Note: the PDK is modified. The flow below ran on IHP SG13G2 with a modified .lib file, in which the cells' delays, pin capacitances and power were randomly rescaled. The results are therefore not those of the original IHP SG13G2. The other PDK files (.lef, .gds, wire RC) are unchanged.

`src/rtl/dot_product_seq.sv`:
```
// Sequencer for the complex 4-lane dot-product datapath and its result RAM.
// It counts one frame of input samples into the RAM, then streams the results out over a valid/ready handshake.
module dot_product_seq #(
  parameter int ADDR_WIDTH = 3,
  parameter int DEPTH      = 8,   // results per frame, at most 2**ADDR_WIDTH
  parameter int DP_LAT     = 1    // datapath latency, sample to RAM din (0..4)
) (
  input  logic                  clk,
  input  logic                  rst,
  input  logic                  start,
  input  logic                  in_valid,
  output logic                  in_ready,
  output logic                  we,
  output logic [ADDR_WIDTH-1:0] w_addr,
  output logic [ADDR_WIDTH-1:0] r_addr,
  output logic                  out_valid,
  input  logic                  out_ready,
  output logic [ADDR_WIDTH-1:0] out_idx,
  output logic                  busy,
  output logic                  done
);

  // One extra counter bit lets a count reach DEPTH == 2**ADDR_WIDTH without wrapping.
  localparam int CW = ADDR_WIDTH + 1;
  localparam logic [CW-1:0]         DEPTH_C  = CW'(DEPTH);
  localparam logic [CW-1:0]         LAST_CNT = CW'(DEPTH - 1);
  localparam logic [ADDR_WIDTH-1:0] LAST_IDX = ADDR_WIDTH'(DEPTH - 1);

  typedef enum logic [2:0] {IDLE, FILL, DRAIN, READ, DONE} stateT;

  stateT                 state, stateNext;
  logic [CW-1:0]         accCnt, wrCnt;
  logic [ADDR_WIDTH-1:0] outIdx;
  logic                  outValid;
  logic                  accept, fire;

  assign in_ready  = (state == FILL) && (accCnt < DEPTH_C);
  assign accept    = in_valid & in_ready;
  assign fire      = outValid & out_ready;
  assign w_addr    = wrCnt[ADDR_WIDTH-1:0];
  assign r_addr    = fire ? outIdx + 1'b1 : outIdx;
  assign out_valid = outValid;
  assign out_idx   = outIdx;
  assign busy      = (state != IDLE);
  assign done      = (state == DONE);

  // NOTE: every signal written in a combinational block gets a default first, otherwise an untaken path infers a latch.
  always_comb begin
    stateNext = state;
    case (state)
      IDLE:    if (start) stateNext = FILL;
      FILL:    if (accept && accCnt == LAST_CNT) stateNext = DRAIN;
      DRAIN:   if (wrCnt == DEPTH_C) stateNext = READ;
      READ:    if (fire && outIdx == LAST_IDX) stateNext = DONE;
      DONE:    stateNext = IDLE;
      default: stateNext = IDLE;
    endcase
  end

  // NOTE: clocked state uses non-blocking assignments so every register samples pre-edge values.
  always_ff @(posedge clk or posedge rst) begin
    if (rst) begin
      state    <= IDLE;
      accCnt   <= '0;
      wrCnt    <= '0;
      outIdx   <= '0;
      outValid <= 1'b0;
    end else begin
      state <= stateNext;
      if (state == IDLE && start) begin
        accCnt <= '0;
        wrCnt  <= '0;
      end else begin
        if (accept) accCnt <= accCnt + 1'b1;
        if (we)     wrCnt  <= wrCnt + 1'b1;
      end
      // The first READ cycle only issues address 0; valid follows the RAM's one-cycle read.
      if (state == READ) outValid <= !(fire && outIdx == LAST_IDX);
      else               outValid <= 1'b0;
      if (fire) outIdx <= (outIdx == LAST_IDX) ? '0 : outIdx + 1'b1;
    end
  end

  // Write strobe follows each accept by exactly the datapath latency.
  if (DP_LAT == 0) begin : gNoLat
    assign we = accept;
  end else begin : gLat
    logic [DP_LAT-1:0] dly;
    // NOTE: the delay line is reset on purpose, so an in-flight accept cannot write after reset releases.
    always_ff @(posedge clk or posedge rst) begin
      if (rst) dly <= '0;
      else     dly <= (dly << 1) | DP_LAT'(accept);
    end
    assign we = dly[DP_LAT-1];
  end

endmodule

```
`config.mk`:
```
export PLATFORM = ihp-sg13g2
export DESIGN_NAME = dot_product_seq
export DESIGN_NICKNAME = d
export VERILOG_FILES = /design/src/rtl/dot_product_seq.sv
export SDC_FILE = /design/constraint.sdc
export NUM_CORES = 1
export LEC_CHECK = 0
export ABC_CLOCK_PERIOD_IN_PS = 1500
export BUFFER_PORTS_ARGS = -buffer_cell sg13g2_buf_2
export CORE_MARGIN = 20
export CORE_UTILIZATION = 30
export DETAILED_ROUTE_END_ITERATION = 16
export LIB_FILES = /design/modified/sg13g2_stdcell_typ_1p20V_25C.lib
export RECOVER_POWER = 100
export SLEW_MARGIN = 20
export SYNTH_ARGS = -nofsm -noshare
export SYNTH_HDL_FRONTEND = slang
export SYNTH_SLANG_ARGS = --single-unit
```
`constraint.sdc`:
```
create_clock -name clk -period 1.5 [get_ports clk]
set_input_delay 0.3 -clock clk [delete_from_list [all_inputs] [get_ports clk]]
set_output_delay 0.3 -clock clk [all_outputs]
set_load 0.02 [all_outputs]
```
`ihp-sg13g2_excerpts/config.mk`:
```
# Some lines of ihp-sg13g2/config.mk
# A value set with ?= is a default, which the design's own settings replace.
export DONT_USE_CELLS += \
sg13g2_lgcp_1 \
sg13g2_sighold \
sg13g2_slgcp_1 \
sg13g2_dfrbp_2
export IO_PLACER_V ?= Metal2
export IO_PLACER_H ?= Metal3
export MIN_ROUTING_LAYER    ?= Metal2
export MAX_ROUTING_LAYER    ?= Metal5
```
`ihp-sg13g2_excerpts/tech.lef`:
```
# Some lines of ihp-sg13g2/lef/sg13g2_tech.lef
LAYER Metal1
  TYPE ROUTING ;
  DIRECTION HORIZONTAL ;
  PITCH 0.42 ;
  WIDTH 0.16 ;
END Metal1
LAYER Metal2
  TYPE ROUTING ;
  DIRECTION VERTICAL ;
  PITCH 0.48 ;
  WIDTH 0.20 ;
END Metal2
LAYER Metal3
  TYPE ROUTING ;
  DIRECTION HORIZONTAL ;
  PITCH 0.42 ;
  WIDTH 0.20 ;
END Metal3
LAYER Metal4
  TYPE ROUTING ;
  DIRECTION VERTICAL ;
  PITCH 0.48 ;
  WIDTH 0.20 ;
END Metal4
LAYER Metal5
  TYPE ROUTING ;
  DIRECTION HORIZONTAL ;
  PITCH 0.42 ;
  WIDTH 0.20 ;
END Metal5
# Some lines of ihp-sg13g2/lef/sg13g2_stdcell.lef
SITE CoreSite
  CLASS CORE ;
  SIZE 0.48 BY 3.78 ;
END CoreSite
```
`ihp-sg13g2_excerpts/setRC.tcl`:
```
# Some lines of ihp-sg13g2/setRC.tcl
# Resistance in kohm and capacitance in pF, per um of wire. Final timing uses extracted values instead.
set_layer_rc -layer Metal2 -resistance 2.53519E-03 -capacitance 1.69121E-04
set_layer_rc -layer Metal3 -resistance 1.54329E-03 -capacitance 1.82832E-04
set_layer_rc -layer Metal4 -resistance 6.31424E-04 -capacitance 1.66454E-04
set_layer_rc -layer Metal5 -resistance 6.84051E-04 -capacitance 8.57431E-05
set_wire_rc -signal -resistance 2.07259E-03 -capacitance 1.73072E-04
set_wire_rc -clock -resistance 2.48603E-03 -capacitance 1.44812E-04
```
`ihp-sg13g2_excerpts/modified/cells.lib`:
```
/* Modified .lib (not the original IHP SG13G2 values) */
/* An excerpt, not the whole library; the values are the modified ones that the flow read. It holds,
   for a selection of cell families, the type with the most instances after synthesis of the first
   run. Some cells of the worst setup path after synthesis of the first run are included. Some of
   that path's arcs have their delay table, with only the index points near the path's slews and
   loads. The other tables are samples, cut to their first index points. Other cells, attributes and
   tables are omitted. */
/* /design/modified/sg13g2_stdcell_typ_1p20V_25C.lib (modified) */
library (sg13g2_stdcell_typ_1p20V_25C) {
  delay_model : table_lookup;
  capacitive_load_unit (1,pf);
  leakage_power_unit : "1pW";
  time_unit : "1ns";
  voltage_unit : "1V";
  input_threshold_pct_fall : 50;
  input_threshold_pct_rise : 50;
  nom_voltage : 1.2;
  output_threshold_pct_fall : 50;
  output_threshold_pct_rise : 50;
  slew_lower_threshold_pct_fall : 20;
  slew_lower_threshold_pct_rise : 20;
  slew_upper_threshold_pct_fall : 80;
  slew_upper_threshold_pct_rise : 80;
  power_lut_template (POWER_7x7ds1) {
    variable_1 : input_transition_time;
    variable_2 : total_output_net_capacitance;
  }
  lu_table_template (TIMING_DELAY_7x7ds1) {
    variable_1 : input_net_transition;
    variable_2 : total_output_net_capacitance;
  }
  power_lut_template (passive_POWER_7x1ds1) {
    variable_1 : input_transition_time;
  }
  cell (sg13g2_a21oi_1) {
    area : 9.072;
    cell_leakage_power : 157.978;
    pin (Y) {
      direction : "output";
      function : "!((A1*A2)+B1)";
      timing () {
        related_pin : "A1";
        timing_sense : negative_unate;
        timing_type : combinational;
        cell_rise (TIMING_DELAY_7x7ds1) {
          index_1 ("0.0186, 0.0966");
          index_2 ("0.001, 0.0234");
          values ( \
            "0.0318989, 0.121518", \
            "0.0494005, 0.14359" \
          );
        }
      }
    }
    pin (A1) {
      direction : "input";
      capacitance : 0.00213988;
    }
    pin (A2) {
      direction : "input";
      capacitance : 0.00216514;
    }
    pin (B1) {
      direction : "input";
      capacitance : 0.00204359;
    }
  }
  cell (sg13g2_and4_1) {
    area : 14.5152;
    cell_leakage_power : 240.016;
    pin (X) {
      direction : "output";
      function : "(A*B*C*D)";
      timing () {
        related_pin : "A";
        timing_sense : positive_unate;
        timing_type : combinational;
        cell_rise (TIMING_DELAY_7x7ds1) {
          index_1 ("0.0186, 0.0966, 0.174");
          index_2 ("0.001, 0.0234");
          values ( \
            "0.0637185, 0.110124", \
            "0.0805616, 0.127351", \
            "0.094318, 0.141621" \
          );
        }
      }
      internal_power () {
        related_pin : "D";
        rise_power (POWER_7x7ds1) {
          index_1 ("0.0186, 0.0966");
          index_2 ("0.001, 0.0234");
          values ( \
            "0.00679784, 0.00695783", \
            "0.00666568, 0.00686683" \
          );
        }
      }
    }
    pin (A) {
      direction : "input";
      capacitance : 0.00163514;
    }
    pin (B) {
      direction : "input";
      capacitance : 0.0017221;
    }
    pin (C) {
      direction : "input";
      capacitance : 0.00171892;
    }
    pin (D) {
      direction : "input";
      capacitance : 0.00172441;
    }
  }
  cell (sg13g2_buf_1) {
    area : 7.2576;
    cell_leakage_power : 218.428;
    pin (X) {
      direction : "output";
      function : "A";
    }
    pin (A) {
      direction : "input";
      capacitance : 0.00217285;
    }
  }
  cell (sg13g2_buf_2) {
    area : 9.072;
    pin (X) {
      direction : "output";
      function : "A";
      timing () {
        related_pin : "A";
        timing_sense : positive_unate;
        timing_type : combinational;
        cell_fall (TIMING_DELAY_7x7ds1) {
          index_1 ("0.0186, 0.0966");
          index_2 ("0.001, 0.0468");
          values ( \
            "0.0488382, 0.0980544", \
            "0.077863, 0.128119" \
          );
        }
      }
    }
    pin (A) {
      direction : "input";
      capacitance : 0.00251449;
    }
  }
  cell (sg13g2_dfrbpq_1) {
    area : 48.9888;
    cell_leakage_power : 1046.56;
    pin (Q) {
      direction : "output";
      function : "IQ";
      timing () {
        related_pin : "CLK";
        timing_sense : non_unate;
        timing_type : rising_edge;
        cell_fall (TIMING_DELAY_7x7ds1) {
          index_1 ("0.0186, 0.0966");
          index_2 ("0.001, 0.0234");
          values ( \
            "0.145028, 0.196571", \
            "0.18038, 0.232042" \
          );
        }
      }
    }
    pin (CLK) {
      direction : "input";
      capacitance : 0.00265889;
      internal_power () {
        rise_power (passive_POWER_7x1ds1) {
          index_1 ("0.0186, 0.0966");
          values ( \
            "0.00883744, 0.0085284" \
          );
        }
      }
    }
    pin (D) {
      direction : "input";
      capacitance : 0.00136284;
    }
    pin (RESET_B) {
      direction : "input";
      capacitance : 0.00488319;
    }
    ff (IQ,IQN) {
      clear : "RESET_B'";
      clocked_on : "CLK";
      next_state : "D";
    }
  }
  cell (sg13g2_inv_1) {
    area : 5.4432;
    cell_leakage_power : 79.384;
    pin (Y) {
      direction : "output";
      function : "!(A)";
      timing () {
        related_pin : "A";
        timing_sense : negative_unate;
        timing_type : combinational;
        cell_rise (TIMING_DELAY_7x7ds1) {
          index_1 ("0.0186, 0.0966, 0.174");
          index_2 ("0.001, 0.0234, 0.039");
          values ( \
            "0.0131614, 0.054334, 0.0820077", \
            "0.0254934, 0.0815226, 0.110299", \
            "0.031654, 0.103059, 0.135192" \
          );
        }
      }
    }
    pin (A) {
      direction : "input";
      capacitance : 0.00249468;
    }
  }
  cell (sg13g2_mux2_1) {
    area : 18.144;
    cell_leakage_power : 342.411;
    pin (X) {
      direction : "output";
      function : "(!S*A0)+(S*A1)";
      timing () {
        related_pin : "A0";
        timing_sense : positive_unate;
        timing_type : combinational;
        cell_rise (TIMING_DELAY_7x7ds1) {
          index_1 ("0.0186, 0.0966, 0.174");
          index_2 ("0.001, 0.0234");
          values ( \
            "0.0668757, 0.126655", \
            "0.0969375, 0.156998", \
            "0.117394, 0.178211" \
          );
        }
      }
    }
    pin (A0) {
      direction : "input";
      capacitance : 0.00241908;
    }
    pin (A1) {
      direction : "input";
      capacitance : 0.00250961;
    }
    pin (S) {
      direction : "input";
      capacitance : 0.00439377;
    }
  }
  cell (sg13g2_nand2_1) {
    area : 7.2576;
    cell_leakage_power : 99.9321;
    pin (Y) {
      direction : "output";
      function : "!(A*B)";
      timing () {
        related_pin : "A";
        timing_sense : negative_unate;
        timing_type : combinational;
        cell_rise (TIMING_DELAY_7x7ds1) {
          index_1 ("0.0186, 0.0966, 0.174");
          index_2 ("0.001, 0.0234, 0.039");
          values ( \
            "0.0179472, 0.0686196, 0.102776", \
            "0.0345274, 0.102315, 0.13769", \
            "0.0428016, 0.129013, 0.168613" \
          );
        }
      }
    }
    pin (A) {
      direction : "input";
      capacitance : 0.00239532;
    }
    pin (B) {
      direction : "input";
      capacitance : 0.00247184;
    }
  }
  cell (sg13g2_nor2_1) {
    area : 7.2576;
    cell_leakage_power : 169.164;
    pin (Y) {
      direction : "output";
      function : "!(A+B)";
    }
    pin (A) {
      direction : "input";
      capacitance : 0.00307109;
    }
    pin (B) {
      direction : "input";
      capacitance : 0.00294825;
    }
  }
  cell (sg13g2_nor3_1) {
    area : 9.072;
    pin (Y) {
      direction : "output";
      function : "!(A+B+C)";
      timing () {
        related_pin : "C";
        timing_sense : negative_unate;
        timing_type : combinational;
        cell_rise (TIMING_DELAY_7x7ds1) {
          index_1 ("0.0186, 0.0966");
          index_2 ("0.001, 0.0234, 0.039");
          values ( \
            "0.0555197, 0.258462, 0.396442", \
            "0.0807273, 0.288173, 0.426695" \
          );
        }
      }
    }
    pin (A) {
      direction : "input";
      capacitance : 0.00304109;
    }
    pin (B) {
      direction : "input";
      capacitance : 0.00305248;
    }
    pin (C) {
      direction : "input";
      capacitance : 0.00292775;
    }
  }
  cell (sg13g2_o21ai_1) {
    area : 9.072;
    cell_leakage_power : 214.022;
    pin (Y) {
      direction : "output";
      function : "!((A1+A2)*B1)";
      timing () {
        related_pin : "A1";
        timing_sense : negative_unate;
        timing_type : combinational;
        cell_rise (TIMING_DELAY_7x7ds1) {
          index_1 ("0.0186, 0.0966");
          index_2 ("0.001, 0.0234, 0.039");
          values ( \
            "0.0641678, 0.214682, 0.317745", \
            "0.0915344, 0.245791, 0.349125" \
          );
        }
      }
    }
    pin (A1) {
      direction : "input";
      capacitance : 0.00273096;
    }
    pin (A2) {
      direction : "input";
      capacitance : 0.00270589;
    }
    pin (B1) {
      direction : "input";
      capacitance : 0.0025998;
    }
  }
  cell (sg13g2_or2_1) {
    area : 9.072;
    pin (X) {
      direction : "output";
      function : "(A+B)";
      timing () {
        related_pin : "B";
        timing_sense : positive_unate;
        timing_type : combinational;
        cell_fall (TIMING_DELAY_7x7ds1) {
          index_1 ("0.0186, 0.0966");
          index_2 ("0.001, 0.0234");
          values ( \
            "0.0670927, 0.11762", \
            "0.0920221, 0.143224" \
          );
        }
      }
    }
    pin (A) {
      direction : "input";
      capacitance : 0.00172812;
    }
    pin (B) {
      direction : "input";
      capacitance : 0.00160798;
    }
  }
  cell (sg13g2_or3_1) {
    area : 12.7008;
    cell_leakage_power : 218.242;
    pin (X) {
      direction : "output";
      function : "(A+B+C)";
    }
    pin (A) {
      direction : "input";
      capacitance : 0.00181596;
    }
    pin (B) {
      direction : "input";
      capacitance : 0.00176934;
    }
    pin (C) {
      direction : "input";
      capacitance : 0.00168216;
    }
  }
  cell (sg13g2_xnor2_1) {
    area : 14.5152;
    cell_leakage_power : 368.11;
    pin (Y) {
      direction : "output";
      function : "!(A^B)";
      timing () {
        related_pin : "A";
        timing_sense : non_unate;
        timing_type : combinational;
        cell_rise (TIMING_DELAY_7x7ds1) {
          index_1 ("0.0186, 0.0966");
          index_2 ("0.001, 0.0234");
          values ( \
            "0.041341, 0.141675", \
            "0.0622727, 0.166123" \
          );
        }
      }
      internal_power () {
        related_pin : "B";
        rise_power (POWER_7x7ds1) {
          index_1 ("0.0186, 0.0966, 0.174");
          index_2 ("0.001, 0.0234, 0.039");
          values ( \
            "0.00548872, 0.0054659, 0.00534138", \
            "0.00525605, 0.00536483, 0.0053384", \
            "0.0052599, 0.00537445, 0.00533651" \
          );
        }
      }
    }
    pin (A) {
      direction : "input";
      capacitance : 0.00393525;
    }
    pin (B) {
      direction : "input";
      capacitance : 0.00356182;
    }
  }
}
```
(results with the modified .lib)
# --- After elaboration in Yosys (flattened, before gate mapping) ---
# Index checks and enable logic that the tools add are counted.
op_classes:
  addsub: 3
  magnitude_cmp: 1
  eq_ne: 11
  muxes: 12
  n_bitwise: 2
  reduce_logical: 10
ops:
  columns: ["cell", "n"]
  rows:
  - ["two-way mux 3 bit", 6]
  - ["two-way mux 4 bit", 4]
  - ["one-hot mux 3 bit (4 select lines)", 1]
  - ["adder 4 x 1 -> 4 bit, second input constant", 2]
  - ["== test 3 x 2 -> 1 bit, second input constant", 2]
  - ["== test 3 bit, second input constant", 2]
  - ["inequality test 2 bit, second input constant", 3]
  - ["== test 4 x 3 -> 1 bit, second input constant", 1]
  - ["== test 4 bit, second input constant", 1]
  - ["logical AND 1 bit", 4]
  - ["< comparator 4 bit, second input constant", 1]
  - ["AND reduction 4 bit", 1]
  - ["nonzero test 2 bit", 2]
  - ["adder 3 x 1 -> 3 bit, second input constant", 1]
  - ["== test 3 x 1 -> 1 bit, second input constant", 1]
  - ["zero test 3 bit", 1]
  - ["nonzero test 3 bit", 1]
  - ["bitwise AND 1 bit", 2]
  - ["inequality test 2 x 1 -> 1 bit, second input constant", 1]
  - ["zero test 1 bit", 1]
  - ["two-way mux 1 bit", 1]
totals:
  regBits: 16
  inputBits: 5
  out_inout_bits: 14
  elab_cells: 45

# --- Longest topological paths before layout ---
# Gate-level depths: netlist of the first run.
depth:
  ltp_word: 6
  depth_mapped: 4
  ltp_nobuf: 3

# --- Worst setup path before layout of the first run ---
# Ideal clock, no wire load.
synth_timing:
  path_type: "register -> output"
  start: "register state[1]"
  end: "output port in_ready"
  arrival_time_ns: 0.553
  required_time_ns: 1.200
  setup_slack_ns: 0.647
  path_stages_with_launch: 4
  path_buffers: 1
  path_cell_list: "dfrbpq_1 -> or2_1 -> buf_2 -> nor3_1"
synth_via:
  elab_chain_len: 2
synth_rtl:
  columns: ["item", "line", "source"]
  rows:
  - ["start, declared", "31", "stateT state, stateNext;"]
  - ["start signal, assigned", "69", "state <= stateNext;"]
  - ["== test 3 x 1 -> 1 bit", "37", "assign in_ready = (state == FILL) && (accCnt < DEPTH_C);"]
  - ["logical AND 1 bit", "37", null]
  - ["end, declared", "12", "output logic in_ready,"]
# Every way passes these cells.

# --- Final worst setup path of the first run ---
# Ends and elaborated chain as after synthesis.

# --- Use of the excerpt's cells after synthesis of the first run ---
synth_cells_by_type:
  columns: ["cell_type", "n", "area_um2"]
  rows:
  - ["dfrbpq_1", 16, 783.8]
  - ["inv_1", 8, 43.5]
  - ["nor2_1", 7, 50.8]
  - ["a21oi_1", 6, 54.4]
  - ["and4_1", 4, 58.1]
  - ["xnor2_1", 4, 58.1]
  - ["nor3_1", 4, 36.3]
  - ["buf_1", 4, 29.0]
  - ["nand2_1", 4, 29.0]
  - ["mux2_1", 2, 36.3]
  - ["or3_1", 1, 12.7]
  - ["buf_2", 1, 9.1]
  - ["o21ai_1", 1, 9.1]
  - ["or2_1", 1, 9.1]
  - ["other types (9)", 17, 208.7]
  - ["total", 80, 1427.9]

# --- Worst setup path after synthesis of the first run, arc by arc ---
# Ideal clock, no wire load.
synth_launch:
  path_type: "register -> output"
  launch_clock_arrival_ns: 0.0000
synth_path_arcs:
  columns: ["cell_type", "arc", "edge_in_out", "input_transition_ns", "fanout", "load_pF", "cell_delay_ns", "out_arrival_ns"]
  rows:
  - ["dfrbpq_1", "CLK->Q", "rise->fall", 0.0000, 7, 0.0153, 0.1694, 0.1694]
  - ["or2_1", "B->X", "fall->fall", 0.0521, 1, 0.0025, 0.0811, 0.2506]
  - ["buf_2", "A->X", "fall->fall", 0.0211, 6, 0.0193, 0.0695, 0.3201]
  - ["nor3_1", "C->Y", "fall->rise", 0.0339, 1, 0.0200, 0.2333, 0.5534]
synth_capture:
  arrival_time_ns: 0.5534
  required_time_ns: 1.2000
  setup_slack_ns: 0.6466

(results with the modified .lib)
==> flow_metrics.py, run 1 <==
metrics = {
    "outcome": {
        "status": "complete, no violations",
    },
    "logic_synthesis": {
        "syn_area_per_cell_um2": 17.85,
        "synth_cell_types": 23,
        "ys_seq_area_share_pct": 54.89,
        "yosysWarnings": 1,
        "syn-num-nets": 85,
        "synthCells": 80,
        "syn_area_um2": 1428,
        "synth-seq-cells": 16,
    },
    "grt": {
        "antenna_found_initial": 0,
        "grt_pass1_vias": 639,
        "grt_max_degree": 9,
        "gr-total-overflow": 0,
        "grt_pass1_wl_um": 4032,
        "grt.total_usage_pct": 3.216,
    },
    "detailed_routing": {
        "wl_metal2_um": 1272,
        "dr.pass1.iters": 2,
        "viasPerCell": 6.020,
        "drt_wl_total_um": 2466,
        "wire_per_inst_um": 24.66,
        "antenna_left": 0,
        "drc": 0,
        "metal4_length_um": 0,
        "via_count": 602,
        "metal3_length_um": 1193,
        "drtIter0Drc": 31,
    },
    "worst_setup_path": {
        "cp_data_arrival_time_ps": 720,
        "critPathKind": "register to primary output",
        "start_kind": "register",
        "worst-path-max-fanout": 7,
        "required_ps": 1200,
        "endpoint_kind": "primary output",
    },
    "power_and_ir_drop": {
        "ir_drop_uv": 893.5,
        "p_comb_share_pct": 2.4,
        "switching_share_pct": 16.47,
        "power_leakage_nw": 297.8,
        "switching_power_mw": 0.09717,
        "p_int_mw": 0.4924,
        "seqPwrFrac_pct": 74.2,
        "powerDensity_nw_per_um2": 374.1,
        "pwr-share-clk_pct": 23.5,
    },
    "cts": {
        "clk_pin_slew_worst_paths_ps": 40,
        "hold_buffers": 0,
        "cts_resized": 0,
        "cts_setup_buffers": 0,
        "cts_made_buffers": 5,
        "cts_htree_levels": 2,
        "ctsLongestPathBuffers": 2,
        "cts_tree": "done",
        "cts_root_buffer": "buf_2",
        "insertion_delay_ps": 140,
        "cts.sinks": 16,
    },
    "final_layout": {
        "nets": 107,
        "final_layout_size_suffix_gt1_share_pct": 9.000,
        "n_antenna_cell": 0,
        "fin_area_um2": 1577,
        "fillCellCount": 305,
        "syn_to_final_growth_pct": 10.42,
    },
    "sta": {
        "fin_worst_skew_ps": 2.658,
        "finalMaxSlewViolations": 0,
        "post-route-min-period_ps": 1023,
        "slew_headroom_pct": 92.28,
        "drv_fanout": 0,
        "finalHoldViolCount": 0,
        "fmax_mhz": 977.6,
        "tns_ps": 0,
        "setup_viol": 0,
        "fin_crit_sh_pct": 68.19,
        "tightest_slew_ps": 193.5,
        "rsz0062_at_grt": "false",
    },
    "floorplan": {
        "die_h_um": 109.0,
        "die_w_um": 109.0,
        "die-area_um2": 11880,
        "rows": 17,
        "initial_core_util_pct": 32.37,
        "tapCellCount": 0,
        "core_um2": 4411,
        "io_pins": 19,
    },
    "flow_run": {
        "drv_cap": 0,
    },
    "placed_design": {
        "portBuffers": 18,
        "place.gp.congestion": 0.5474,
        "hpwl_um": 1909,
        "dpl_cell_area_um2": 1568,
    },
    "hold_path": {
        "worstHoldPathType": "register to register",
    },
}
-- final timing paths --
kind                            depth (start not counted)  slack [ps]  startpoint         end
min in group asynchronous                               2         370         rst  out_idx[1]
worst max-delay path                                    3         480    state[1]    in_ready
worst max register to register                          3         640    state[0]   accCnt[2]
worst min register to register                          2         260   accCnt[3]   accCnt[3]
worst min-delay path                                    2         260   accCnt[3]   accCnt[3]
max in group asynchronous                               3         910         rst   accCnt[0]
-- cell usage in the layout, fill, tap and decap left out, drive strengths merged, types with 4 or more instances in the layout --
cell    synthesis  final
xnor2           4      4
inv             8      8
nand2           4      4
and4            4      4
xor2            4      4
dfrbpq         16     16
buf             5     25
nor2            7      7
a21oi           6      6
nor3            4      4
-- layer usage --
layer	GRT usage [%]	share of wire, %
Metal2	7.723	52
Metal3	5.413	48
Metal4	0	0
Metal5	0	0
-- cell usage after synthesis --
cell type / n / share of area, %
and4_1: 4 / 4.1
or3_1: 1 / 0.89
or2_1: 1 / 0.64
o21ai_1: 1 / 0.64
nor2b_1: 2 / 1.3
and2_1: 1 / 0.64
nand3b_1: 3 / 2.7
inv_1: 8 / 3.0
nor4_2: 1 / 1.5
a21oi_1: 6 / 3.8
nor4_1: 1 / 0.76
a221oi_1: 1 / 1.0
nand2_1: 4 / 2.0
nand3_1: 3 / 1.9
dfrbpq_1: 16 / 55
xnor2_1: 4 / 4.1
nor2_1: 7 / 3.6
nor3_1: 4 / 2.5
buf_1: 4 / 2.0
nand4_1: 1 / 0.76
mux2_1: 2 / 2.5
buf_2: 1 / 0.64
xor2_1: 4 / 4.1
-- critical path, cell delays in order (launching register included) --
cell and delay, ps:
dfrbpq_1 210, or2_1 140, nor3_1 110, buf_1 120
-- metrics by stage --
| step | hold WS, ps | setup slack, ps | util, % | power [mW] | instances |
|---|---|---|---|---|---|
| 3_3_place_gp | 254.1 | 570.2 | 35.54 | 0.4564 | 95 |
| 5_1_grt | 290.1 | 395.8 | 35.75 | 0.6165 | 100 |
| 2_1_floorplan | 237.5 | 646.6 | - | 0.4485 | 80 |
| 4_1_cts | 265.1 | 463.4 | 36.57 | 0.5954 | 100 |
| 3_5_place_dp | 255.5 | 560.8 | 35.54 | 0.4566 | 95 |
| 6_report | 263.1 | 477.1 | 35.75 | 0.5898 | 100 |
-- cell families (layout without fill, tap and decap cells) --
| logic type | Yosys count | count (layout) | synth area share, % |
|---|---|---|---|
| AND/OR/NAND/NOR | 33 | 33 | 23.25 |
| flip-flops | 16 | 16 | 54.89 |
| buffers and inverters | 13 | 33 | 5.718 |
| AO/OA/AOI/OAI | 8 | 8 | 5.464 |
| XOR/XNOR | 8 | 8 | 8.132 |
| multiplexers | 2 | 2 | 2.541 |
-- area by class of cell --
| class | instances | area, µm² | area share [%] |
|---|---|---|---|
| Timing Repair Buffer | 20 | 152.4 | 9.666 |
| Sequential cell | 16 | 783.8 | 49.71 |
| Multi-Input combinational cell | 51 | 551.6 | 34.98 |
| Inverter | 8 | 43.55 | 2.762 |
| Clock buffer | 5 | 45.36 | 2.877 |
-- power by group through the flow --
stage | combinational [mW] | clock (mW) | sequential [mW]
floorplan | 0.00615 | 0 | 0.442
global placement | 0.0146 | 0 | 0.442
detailed placement | 0.0148 | 0 | 0.442
CTS | 0.0147 | 0.143 | 0.437
global route | 0.0155 | 0.164 | 0.437
finish | 0.0139 | 0.139 | 0.437
-- registers in the layout, indices dropped and copies added (netlist names) --
name	cells
state	3
out_idx	3
accCnt	4
we	1
wrCnt	4
out_valid	1
No activity file was read; power rests on OpenSTA's default activity.
==> inputs of run 2 (changes only) <==
--- a/config.mk
+++ b/config.mk
@@ -5,7 +5,7 @@
 export SDC_FILE = /design/constraint.sdc
 export NUM_CORES = 1
 export LEC_CHECK = 0
-export ABC_CLOCK_PERIOD_IN_PS = 1500
+export ABC_CLOCK_PERIOD_IN_PS = 1000
 export BUFFER_PORTS_ARGS = -buffer_cell sg13g2_buf_2
 export CORE_MARGIN = 20
 export CORE_UTILIZATION = 30
==> constraint.sdc (replaced) <==
create_clock -name clk -period 1 [get_ports clk]
set_input_delay 0.2 -clock clk [delete_from_list [all_inputs] [get_ports clk]]
set_output_delay 0.2 -clock clk [all_outputs]
set_load 0.02 [all_outputs]
(results with the modified .lib)
==> flow_metrics.py, run 2 (same netlist as run 1, synthesis figures left out) <==
metrics = {
    "flow_run": {
        "drv_cap": 0,
    },
    "worst_setup_path": {
        "worst-path-max-fanout": 7,
        "critPathKind": "register to primary output",
        "cp_data_arrival_time_ps": 700,
        "required_ps": 800,
        "r2r_slack_ps": 160,
        "reg2reg_from": "state[0]",
        "endpoint_kind": "primary output",
        "start_kind": "register",
        "crit_start": "state[1]",
    },
    "detailed_routing": {
        "viasPerCell": 6.120,
        "drc": 0,
        "via_count": 612,
        "metal3_length_um": 1203,
        "antenna_left": 0,
        "drtIter0Drc": 22,
        "metal4_length_um": 36,
        "drt_wl_total_um": 2451,
        "wl_metal2_um": 1211,
        "wire_per_inst_um": 24.51,
        "dr.pass1.iters": 4,
    },
    "final_layout": {
        "nets": 107,
        "instances_no_fill": 100,
        "largestRegisters": "accCnt (4), wrCnt (4)",
        "syn_to_final_growth_pct": 10.42,
        "final_cell_mix": "dfrbpq_1, buf_1, buf_2",
        "n_antenna_cell": 0,
        "final_layout_size_suffix_gt1_share_pct": 9.000,
    },
    "sta": {
        "slew_headroom_pct": 92.35,
        "fmax_mhz": 1107,
        "rsz0062_at_grt": "false",
        "tightest_slew_ps": 191.8,
        "tns_ps": 0,
        "drv_fanout": 0,
        "finalMaxSlewViolations": 0,
        "fin_worst_skew_ps": 3.513,
        "fin_crit_sh_pct": 90.37,
        "post-route-min-period_ps": 903.7,
        "setup_viol": 0,
        "finalHoldViolCount": 0,
    },
    "cts": {
        "cts_made_buffers": 5,
        "ctsLongestPathBuffers": 2,
        "cts_root_buffer": "buf_2",
        "cts_tree": "done",
        "cts_setup_buffers": 0,
        "cts_resized": 0,
        "clk_pin_slew_worst_paths_ps": 40,
        "cts_htree_levels": 2,
        "insertion_delay_ps": 140,
        "cts.sinks": 16,
        "hold_buffers": 0,
    },
    "grt": {
        "grt.total_usage_pct": 3.104,
        "gr-total-overflow": 0,
        "grt_pass1_wl_um": 3981,
        "grt_pass1_vias": 623,
        "antenna_found_initial": 0,
        "grt_max_degree": 9,
    },
    "floorplan": {
        "die_w_um": 109.0,
        "tapCellCount": 0,
        "initial_core_util_pct": 32.37,
        "die-area_um2": 11880,
        "die_h_um": 109.0,
        "rows": 17,
        "core_um2": 4411,
        "io_pins": 19,
    },
    "power_and_ir_drop": {
        "powerDensity_nw_per_um2": 559.3,
        "power_leakage_nw": 300.4,
        "ir_drop_uv": 1240,
    },
    "placed_design": {
        "dpl.cell_count": 95,
        "hpwl_um": 1940,
        "place.gp.congestion": 0.5508,
        "portBuffers": 18,
    },
    "outcome": {
        "status": "complete, no violations",
    },
    "hold_path": {
        "min_from": "out_ready",
        "worstHoldPathType": "primary input to register",
    },
}
[run 2: cell counts in the layout (fill, tap and decap cells not counted)]
No cell type changed its count.
[run 2: worst max-delay path, cell delays in order, from the launching register on]
cell	delay, ps
dfrbpq_1	210
or2_1	140
nor3_1	100
buf_1	120
[run 2: where the power goes]
part	internal (mW)	switching (mW)
Combinational	0.00677	0.0143
Clock	0.0771	0.128
Sequential	0.655	0.00136
Total	0.738	0.143
[run 2: area by class of cell]
cell class	count	area, µm²
Clock buffer	5	45.36
Fill cell	295	2834
Inverter	8	43.55
Multi-Input combinational cell	51	551.6
Sequential cell	16	783.8
Timing Repair Buffer	20	152.4
[run 2: path summary, 6_finish.rpt]
path                       depth (start not counted)    endpoint
setup reg to reg                                   3   accCnt[2]
min in group asynchronous                          3    wrCnt[3]
max in group asynchronous                          3    state[2]
hold reg to reg                                    2   accCnt[3]
hold / removal                                     3  out_idx[0]
setup / recovery                                   3    in_ready
[run 2: metal layers]
layer | vias to the layer above | part of all wire [%] | track usage (%)
Metal1 | 322 | - | -
Metal2 | 284 | 49 | 7.401
Metal3 | 6 | 49 | 5.265
Metal4 | 0 | 1.5 | 0
Metal5 | - | 0 | 0
[run 2: through the flow]
| step | instance area [µm²] | hold slack (ps) | power [mW] | utilization [%] | worst slack [ps] |
|---|---|---|---|---|---|
| global route | 1577 | 218.4 | 0.9225 | 35.75 | 26.36 |
| floorplan | 1428 | 237.5 | 0.6728 | - | 246.6 |
| CTS | 1613 | 225.5 | 0.8928 | 36.57 | 91.60 |
| detailed placement | 1568 | 261.5 | 0.6853 | 35.54 | 203.2 |
| global placement | 1568 | 256.3 | 0.6841 | 35.54 | 222.7 |
| finish | 1577 | 224.5 | 0.8819 | 35.75 | 96.26 |
